`config.mk`:
```
export PLATFORM = asap7
export DESIGN_NAME = alu_arbiter
export DESIGN_NICKNAME = d
export VERILOG_FILES = /design/src/rtl/alu_arbiter.sv
export SDC_FILE = /design/constraint.sdc
export NUM_CORES = 1
export LEC_CHECK = 0
export ABC_AREA = 1
export CAP_MARGIN = 20
export CORE_UTILIZATION = 50
export CORNER = TC
export CTS_CLUSTER_DIAMETER = 40
export DETAILED_ROUTE_END_ITERATION = 8
export DONT_BUFFER_PORTS = 1
export HOLD_SLACK_MARGIN = 5.0
export PLACE_DENSITY = 0.76
export SLEW_MARGIN = 10
export SYNTH_ARGS = -nofsm -noshare
export SYNTH_HDL_FRONTEND = slang
export SYNTH_SLANG_ARGS = --single-unit
```
`constraint.sdc`:
```
# times in ps, capacitances in fF
create_clock -name clk -period 299 [get_ports clk]
set_clock_uncertainty 20 [all_clocks]
set_input_delay 14.95 -clock clk [delete_from_list [all_inputs] [get_ports clk]]
set_output_delay 14.95 -clock clk [all_outputs]
set_load 3 [all_outputs]
```
`src/rtl/alu_arbiter.sv`:
```
// alu_arbiter: lets two requesters share one ALU. Requests are granted
// round-robin, the winner's operands are registered onto the ALU inputs, the
// ALU result is captured ALU_LAT cycles later, and it is returned to the
// owner over a valid/ready response channel.
module alu_arbiter #(
    parameter int WIDTH   = 32,
    parameter int SEL_W   = 3,
    parameter int ALU_LAT = 1     // legal range 1..4
) (
    input  logic             clk,
    input  logic             rst,
    input  logic [1:0]       Req_Valid,
    output logic [1:0]       Req_Ready,
    input  logic [WIDTH-1:0] Req_A0,
    input  logic [WIDTH-1:0] Req_B0,
    input  logic [SEL_W-1:0] Req_Sel0,
    input  logic [WIDTH-1:0] Req_A1,
    input  logic [WIDTH-1:0] Req_B1,
    input  logic [SEL_W-1:0] Req_Sel1,
    output logic [1:0]       Rsp_Valid,
    input  logic [1:0]       Rsp_Ready,
    output logic [WIDTH-1:0] Rsp_Data,
    output logic [WIDTH-1:0] ALU_A,
    output logic [WIDTH-1:0] ALU_B,
    output logic [SEL_W-1:0] ALUSel,
    input  logic [WIDTH-1:0] ALU_Output,
    output logic             Busy
);

    typedef enum logic [1:0] {
        IDLE = 2'd0,
        EXEC = 2'd1,
        RESP = 2'd2
    } state_t;

    state_t           r_state;
    state_t           w_state_next;
    logic             r_prio;       // requester that wins a tie
    logic             r_owner;      // requester of the transaction in flight
    logic [2:0]       r_cnt;        // remaining ALU latency cycles
    logic [WIDTH-1:0] r_alu_a;
    logic [WIDTH-1:0] r_alu_b;
    logic [SEL_W-1:0] r_alu_sel;
    logic [WIDTH-1:0] r_rsp_data;
    logic [1:0]       r_rsp_valid;
    logic             w_win;        // arbitration winner (meaningful only if any request)
    logic             w_accept;     // request handshake happens on this edge

    // Arbitration: a lone requester wins outright, a tie goes to the priority holder.
    always_comb begin
        w_win = 1'b0;
        if (Req_Valid == 2'b11) begin
            w_win = r_prio;
        end else begin
            w_win = Req_Valid[1];
        end
    end

    // Next-state and request-accept decode; Req_Ready is purely combinational in IDLE.
    always_comb begin
        w_state_next = r_state;
        Req_Ready    = 2'b00;
        w_accept     = 1'b0;
        case (r_state)
            IDLE: begin
                if (Req_Valid != 2'b00) begin
                    Req_Ready    = w_win ? 2'b10 : 2'b01;
                    w_accept     = 1'b1;
                    w_state_next = EXEC;
                end
            end
            EXEC: begin
                if (r_cnt == 3'd1) begin
                    w_state_next = RESP;
                end
            end
            RESP: begin
                // Only the owner's response accept matters.
                if (Rsp_Ready[r_owner]) begin
                    w_state_next = IDLE;
                end
            end
            default: begin
                w_state_next = IDLE;
            end
        endcase
    end

    // State register.
    always_ff @(posedge clk or posedge rst) begin
        if (rst) begin
            r_state <= IDLE;
        end else begin
            r_state <= w_state_next;
        end
    end

    // Capture the winner's operands on the handshake; they hold otherwise.
    always_ff @(posedge clk or posedge rst) begin
        if (rst) begin
            r_alu_a   <= '0;
            r_alu_b   <= '0;
            r_alu_sel <= '0;
            r_owner   <= 1'b0;
        end else if (w_accept) begin
            r_alu_a   <= w_win ? Req_A1   : Req_A0;
            r_alu_b   <= w_win ? Req_B1   : Req_B0;
            r_alu_sel <= w_win ? Req_Sel1 : Req_Sel0;
            r_owner   <= w_win;
        end
    end

    // Latency counter: loaded on accept, counts down while the ALU settles.
    always_ff @(posedge clk or posedge rst) begin
        if (rst) begin
            r_cnt <= 3'd0;
        end else if (w_accept) begin
            r_cnt <= 3'(ALU_LAT);
        end else if (r_state == EXEC) begin
            r_cnt <= r_cnt - 3'd1;
        end
    end

    // Response channel: sample the ALU once, then hold until the owner takes it.
    always_ff @(posedge clk or posedge rst) begin
        if (rst) begin
            r_rsp_data  <= '0;
            r_rsp_valid <= 2'b00;
        end else if (r_state == EXEC && r_cnt == 3'd1) begin
            r_rsp_data  <= ALU_Output;
            r_rsp_valid <= r_owner ? 2'b10 : 2'b01;
        end else if (r_state == RESP && Rsp_Ready[r_owner]) begin
            r_rsp_valid <= 2'b00;
        end
    end

    // Round-robin pointer: after serving a requester, the other one gets the tie.
    always_ff @(posedge clk or posedge rst) begin
        if (rst) begin
            r_prio <= 1'b0;
        end else if (r_state == RESP && Rsp_Ready[r_owner]) begin
            r_prio <= ~r_owner;
        end
    end

    assign ALU_A     = r_alu_a;
    assign ALU_B     = r_alu_b;
    assign ALUSel    = r_alu_sel;
    assign Rsp_Data  = r_rsp_data;
    assign Rsp_Valid = r_rsp_valid;
    assign Busy      = (r_state != IDLE);

endmodule

```
Word level (Yosys, flattened, before mapping)
Cells that the tools add are included.
{"block": "op_classes", "order_cmp": 1, "n_reduce_logical": 8, "eq_ne": 7, "addsub": 1, "mux": 20, "bitwise": 1}
{"cell": "$mux W32", "n": 2}
{"cell": "$mux W2", "n": 9}
{"cell": "$mux W3", "n": 3}
{"cell": "$reduce_bool A2 Y1", "n": 4}
{"cell": "$ne A2 B2 Y1 const B", "n": 3}
{"cell": "$pmux W2 S3", "n": 1}
{"cell": "$mux W1", "n": 5}
{"cell": "$eq A2 B2 Y1 const B", "n": 2}
{"cell": "$eq A3 B1 Y1 const B", "n": 1}
{"cell": "$reduce_and A3 Y1", "n": 1}
{"cell": "$sub A3 B1 Y3 const B", "n": 1}
{"cell": "$eq A2 B1 Y1 const B", "n": 1}
{"cell": "$logic_and A1 B1 Y1", "n": 2}
{"cell": "$logic_not A2 Y1", "n": 1}
{"cell": "$lt A1 B2 Y1 const B", "n": 1}
{"cell": "$not A1 Y1", "n": 1}
{"block": "word_totals", "input_bits": 172, "out_inout_bits": 104, "wordCells": 47, "register_bits": 108}

Logic depth before layout (Yosys ltp)
Gate-level depths: netlist (run 1).
{"block": "depth", "word_depth": 5, "mapped_depth": 8, "ltp_nobuf": 6}

Worst setup path after synthesis (run 1)
No wires, ideal clock.
{"block": "synth_path", "path_kind": "register to register", "startpoint": "reg r_state[0]", "endpoint": "reg r_cnt[1]", "slack_ps": 31.6, "arrival_time_ps": 223.0, "setup_time_ps": 24.5, "path_buffers": 1, "stages_incl_launch_ff": 7, "required_time_ps": 254.5, "period_less_slack_ps": 267.4, "path_cell_list": "DFFASRHQNx1 -> NAND2x2 -> NOR2x2 -> INVx2 -> BUFx2 -> NAND2x1 -> AOI21x1"}
{"block": "synth_via", "elab_chain_len": 3, "elab_cells_between_ends": 5, "cone_classes": "eq/ne: 1; mux: 2; reduce/logical: 2"}
{"element": "start, declared", "line": "36", "rtl": "state_t r_state;"}
{"element": "start signal, assigned", "line": "94", "rtl": "r_state <= w_state_next;"}
{"element": "$logic_not A2 Y1", "line": "64", "rtl": "case (r_state)"}
{"element": "$mux W1", "line": "64"}
{"element": "$mux W3 or $reduce_bool A2 Y1 (tied branches)"}
{"element": "end signal, assigned", "line": "118", "rtl": "r_cnt <= 3'(ALU_LAT);"}
{"element": "end signal, assigned", "line": "120", "rtl": "r_cnt <= r_cnt - 3'd1;"}
{"element": "end, declared", "line": "40", "rtl": "logic [2:0] r_cnt;"}
Parallel ways exist; a longest one is shown, timed or not.
A chain may end at the register's enable or synchronous reset.

Final worst setup path (run 1)
{"block": "layout_path", "startpoint": "reg r_prio", "endpoint": "out Req_Ready[0]"}
{"block": "layout_via", "elab_chain_len": 4}
{"element": "start, declared", "line": "38", "rtl": "logic r_prio;"}
{"element": "start signal, assigned", "line": "142", "rtl": "r_prio <= ~r_owner;"}
{"element": "$mux W1", "line": "52", "rtl": "if (Req_Valid == 2'b11) begin"}
{"element": "$mux W2", "line": "67", "rtl": "Req_Ready = w_win ? 2'b10 : 2'b01;"}
{"element": "$mux W2", "line": "66", "rtl": "if (Req_Valid != 2'b00) begin"}
{"element": "$mux W2", "line": "64"}
{"element": "end, declared", "line": "13", "rtl": "output logic [1:0] Req_Ready,"}
No other way between the ends.

==> flow_summary.ini, run 1 <==
[timing]
worst_pin_slew_ps = 181
finalSetupViolCount = 0
hold_slack_ps = -59.8
setup_ws_ps = 8.39
clock.fmax_ghz = 3.44
timing.final.crit_period_ps = 291
finalMaxSlewViolations = 0
hold_violations = 97
finalSetupTns_ps = 0
rsz0062_at_grt = true
finalCritPeriodShare = 0.972
relSlewSlack = 0.435

[outcome]
status = finished with violations
violations = negative hold slack

[worst_hold_path]
min_from = Req_B1[31]
whs_path_depth = 4
hp-class = input pin to flip-flop
min_to = ALU_B[31]

[routing]
routedWlPerCell_um = 2.02
drt_iter0_drc = 106
vias = 8559
remaining_drc_errors = 0
via_per_inst = 6.19
routed_wl_um = 2790
postRouteAntennaNets = 0
dr.pass1.iters = 4

[logic_synthesis]
synth_seq_area_share = 0.423
synthCells = 742
yosysUniqueCellTypes = 23
avgSynthCellArea_um2 = 0.130
netlist_top_cells_count = NAND2x1 (194), INVx1 (159), OAI21x1 (113)
mappedNetlistArea_um2 = 96.8
synth_flop_cell = DFFASRHQNx1
synth.area.top_cells = DFFASRHQNx1 (42%), NAND2x1 (18%), OAI21x1 (14%)
yosysWarnings = 1
synth.most_common_cell = NAND2x1
async_reset_ff_frac = 1.00
yosysTopAreaCellShare = 0.423
ys_seq_elements = 108
synth_top_area_cell = DFFASRHQNx1

[pwr]
leakagePower_nw = 92.7
max-vdd-ir-drop_mv = 5.90
pwr-share-comb = 0.602
power_density_mw_per_mm2 = 18900
p_int_mw = 1.34
switchingPower_mw = 1.28
pwr-share-clk = 0.092
seq_power_share = 0.306
sw_frac_of_total = 0.490

[die]
start_util = 0.507
die_h_um = 15.9
io_pins = 276
rows = 51
core_um2 = 191
die_x_um = 15.9
die-area_um2 = 253

[clock_tree]
path_clk_slew_ps = 34
cts_buffers = 9
cts_sinks = 108
cts_tree = built
cts.root.buffer_cell = BUFx4
clk_path_buf_depth = 2
h-tree-depth = 3
clk_latency_ps = 68

[critical_path]
critPathKind = flip-flop to output pin
path_max_fanout = 10
reg2reg_to = ALU_B[4]
worst_setup_path_end_kind = output pin
rr_startpoint = r_state[1]
arrival_ps = 256
cp_data_required_time_ps = 264
ff2ff_setup_slack_ps = 9
cp-start-kind = flip-flop
reg2reg_depth = 7

[grt]
grt_first_pass_wirelength_um = 3450
grt_usage = 0.107
overflow = 0
grt_max_degree = 43
grt_pass1_vias = 6919

[placed_design]
gpl.final_weighted_congestion = 0.545
dp_cells = 928
portBuffers = 0
pre_cts_ws_ps = 8.72
dpl.hpwl_um = 1520

[cells_and_area]
area_growth_pct = 43.3
layout.cells.non_filler = 1383
fin_nets = 1448
drive_gt1_frac = 0.386
num_antenna_cells = 0

[run]
drv_cap = 0
==> flip-flops by register name, summed over array words and instances, names as in the netlist <==
register,count
ALUSel,3
r_prio,1
Rsp_Valid,2
r_state,2
r_cnt,3
ALU_B,32
r_owner,1
Rsp_Data,32
ALU_A,32
==> routing by layer <==
layer,vias up,wire [um],global-route usage,part of all wire
M7,-,0,0,0
M1,3182,-,-,-
M6,0,0,0,0
M4,177,379,0.0435,0.14
M3,754,1410,0.207,0.50
M2,4444,817,0.240,0.29
M5,2,190,0.0403,0.068
==> cells by family (layout without fill, tap and decap cells) <==
logic type             Yosys count  after routing  synth area share
buffers and inverters          207            639             0.117
flip-flops                     108            108             0.423
XOR/XNOR                         1              1           0.00166
AO/OA/AOI/OAI                  170            170             0.220
AND/OR/NAND/NOR                255            255             0.238
other                            1            108          0.000452
==> cells in the final DEF (no fill, tap or decap), drive strengths merged <==
cell,n
AND2,3
DFFASRHQN,108
INV,168
AOI21,28
OAI22,1
AOI211,25
NOR3,2
CKINVDC,3
XOR2,1
AOI22,1
NAND2,197
NOR2,51
BUF,468
TIEHI,108
AO21,2
OAI21,113
NAND3,2
==> metrics by stage <==
| stage | cell area (um2) | utilization | power [mW] |
|---|---|---|---|
| after floorplan | 101 | - | 1.99 |
| after global placement | 103 | 0.538 | 2.10 |
| after detailed placement | 103 | 0.538 | 2.11 |
| after CTS | 121 | 0.632 | 2.50 |
| after global routing | 139 | 0.726 | 2.71 |
| final | 139 | 0.726 | 2.62 |
==> layout make-up <==
cell class	instances	area, um2
sequential	108	40.9
timing repair buffer	459	35.7
clock buffer	9	0.919
multi-input combinational	426	44.6
inverter	164	7.39
fill	792	52.4
tap	102	2.97
tie	108	4.72
clock inverter	7	1.41
==> power by group through the flow <==
| stage | registers, mW | logic, mW | clock network [mW] |
|---|---|---|---|
| after CTS | 0.797 | 1.45 | 0.244 |
| after floorplan | 0.807 | 1.18 | 0 |
| final | 0.801 | 1.58 | 0.242 |
| after global placement | 0.814 | 1.29 | 0 |
| after global routing | 0.809 | 1.65 | 0.255 |
| after detailed placement | 0.816 | 1.29 | 0 |
==> how the worst max path moves through the flow <==
stage / from / end / slack, ps / cells after the start
floorplan: r_state[0] / r_cnt[1] / 32 / 6
global placement: r_state[0] / Req_Ready[1] / 13 / 5
detailed placement: r_state[0] / Req_Ready[1] / 9 / 5
CTS: r_state[0] / Req_Ready[0] / 0.2 / 6
global route: r_state[0] / Req_Ready[0] / -2 / 6
finish: r_prio / Req_Ready[0] / 8 / 5
==> worst max-delay path: stages, from the launching register on <==
cell and delay [ps]:
DFFASRHQNx1 74, NAND2x2 21, AND2x4 31, BUFx12f 25
NOR2x2 13, BUFx6f 19
==> timing repair <==
action,in CTS,in global routing
setup buffers,6,9
cloned,2,0
endpoints found under the setup margin,2,11
resized for setup,12,4
hold endpoints to repair,213,102
pin swaps,2,2
hold buffers,191,231
No activity file was read; power rests on OpenSTA's default activity.
==> run 2: changes to the inputs <==
MAX_ROUTING_LAYER = M5   (was default)
SLEW_MARGIN = 5   (was 10)
==> run 2 against run 1 <==
Against the previous run:
- the flow finishes with violations (negative hold slack, negative setup slack)
- register-to-register slack worse by 12 ps
- flip-flop and latch count did not move
- die area unchanged
- first-iteration DRC count grew 38%
- power is 0.53% higher
- setup slack worse by 11 ps
- largest power group unchanged
- core utilization increased by 0.21 points
- via count grew 1.1%
- sequential share of layout area down 0.084 points
- global-route usage is 3.5 points higher
- clock power is 5% higher
- sequential power about the same
==> flow_summary.ini, run 2 (synthesis results as in run 1) <==
[clock_tree]
cts_tree = built
cts_buffers = 9
cts_sinks = 108
clk_path_buf_depth = 2
h-tree-depth = 3
cts.root.buffer_cell = BUFx4
path_clk_slew_ps = 37
clk_latency_ps = 70

[die]
start_util = 0.507
die_h_um = 15.9
io_pins = 276
die_x_um = 15.9
die-area_um2 = 253
rows = 51
core_um2 = 191

[pwr]
power_mw = 2.63
leakagePower_nw = 93.2
power_density_mw_per_mm2 = 18900
max-vdd-ir-drop_mv = 5.93

[grt]
overflow = 0
grt_pass1_vias = 6864
grt_first_pass_wirelength_um = 3490
grt_max_degree = 43
grt_usage = 0.142

[placed_design]
dp_cells = 927
dpl.hpwl_um = 1520
portBuffers = 0
gpl.final_weighted_congestion = 0.587

[critical_path]
reg2reg_depth = 8
worst_setup_path_end_kind = flip-flop
slowest_delay_ps = 77
cp_data_required_time_ps = 331
path_max_fanout = 21
cp_cell_sequence = BUFx3 -> BUFx3 -> NOR2x2 -> INVx2 -> NOR2x2 -> BUFx10 -> NAND2x1 -> NAND2x1
critical_path.slowest_cell = DFFASRHQNx1
reg2reg_to = Rsp_Data[8]
ff2ff_setup_slack_ps = -3
rr_startpoint = r_state[0]
arrival_ps = 334
critPathKind = flip-flop to flip-flop
cp-start-kind = flip-flop

[cells_and_area]
layout.cells.non_filler = 1388
fin_nets = 1453
area_growth_pct = 43.7
drive_gt1_frac = 0.388
layout_common_cells = BUFx2 (426), NAND2x1 (193), INVx1 (157), OAI21x1 (113)
num_antenna_cells = 0
final_common_cell = BUFx2
final_core_util = 0.728

[timing]
finalMaxSlewViolations = 0
rsz0062_at_grt = true
setup_ws_ps = -2.89
clock.fmax_ghz = 3.31
finalSetupViolCount = 7
finalCritPeriodShare = 1.01
timing.final.crit_period_ps = 302
relSlewSlack = 0.399
worst_pin_slew_ps = 192
hold_violations = 89
hold_slack_ps = -57.7

[worst_hold_path]
whs_path_depth = 3
min_from = Req_B0[12]
hp-class = input pin to flip-flop
min_to = ALU_B[12]

[outcome]
status = finished with violations
violations = negative hold slack, negative setup slack

[routing]
postRouteAntennaNets = 0
vias = 8653
drt_iter0_drc = 146
routedWlPerCell_um = 2.05
via_per_inst = 6.23
dr.pass1.iters = 4
routed_wl_um = 2850
remaining_drc_errors = 0

[run]
drv_cap = 0
[run 2: layout make-up]
| class | count | area, um2 |
|---|---|---|
| Tap cell | 102 | 2.97 |
| Multi-Input combinational cell | 426 | 44.6 |
| Inverter | 164 | 7.38 |
| Fill cell | 807 | 52.0 |
| Sequential cell | 108 | 40.9 |
| Timing Repair Buffer | 464 | 36.0 |
| Clock inverter | 5 | 1.15 |
| Clock buffer | 11 | 1.33 |
| Tie cell | 108 | 4.72 |
[run 2: worst max path at each step]
stage | startpoint | endpoint | slack, ps
floorplan | r_state[0] | r_cnt[1] | 32
global placement | r_state[1] | Rsp_Data[31] | 28
detailed placement | r_state[1] | Rsp_Data[3] | 26
CTS | r_prio | Req_Ready[0] | 0.6
global route | r_state[0] | Rsp_Data[5] | -7
finish | r_state[0] | Rsp_Data[8] | -3
[run 2: metrics by stage]
step	hold slack (ps)	setup TNS (ps)	area (um2)	setup WS, ps
after floorplan	2.62	0	101	31.6
after global placement	2.77	0	103	28.5
after detailed placement	3.12	0	103	25.6
after CTS	-77.5	0	121	0.577
after global routing	-62.2	-69.2	139	-7.13
final	-57.7	-8.45	139	-2.89
[run 2: repair_timing]
item	in CTS	in global routing
setup buffers	5	13
hold buffers	192	234
hold endpoints to repair	213	105
setup endpoints to repair	2	20
gates cloned	2	0
pin swaps	2	3
gates resized for setup	7	3
[run 2: metal layers]
| metal | wire [um] | GRT usage | vias to the layer above |
|---|---|---|---|
| M7 | 0 | - | - |
| M6 | 0 | - | 0 |
| M5 | 179 | 0.0454 | 0 |
| M4 | 383 | 0.0440 | 175 |
| M3 | 1440 | 0.212 | 780 |
| M2 | 845 | 0.238 | 4506 |
| M1 | - | - | 3192 |
[run 2: worst max-delay path, delay by kind of cell, from the launching register on]
family        cells  cell delay (ps)
flops             1               77
simple gates      4               75
buf+inv           4              105
[run 2: where the power goes]
| part | internal [mW] | switching (mW) |
|---|---|---|
| clock network | 0.0951 | 0.159 |
| logic | 0.530 | 1.05 |
| registers | 0.726 | 0.0754 |
| total | 1.35 | 1.28 |
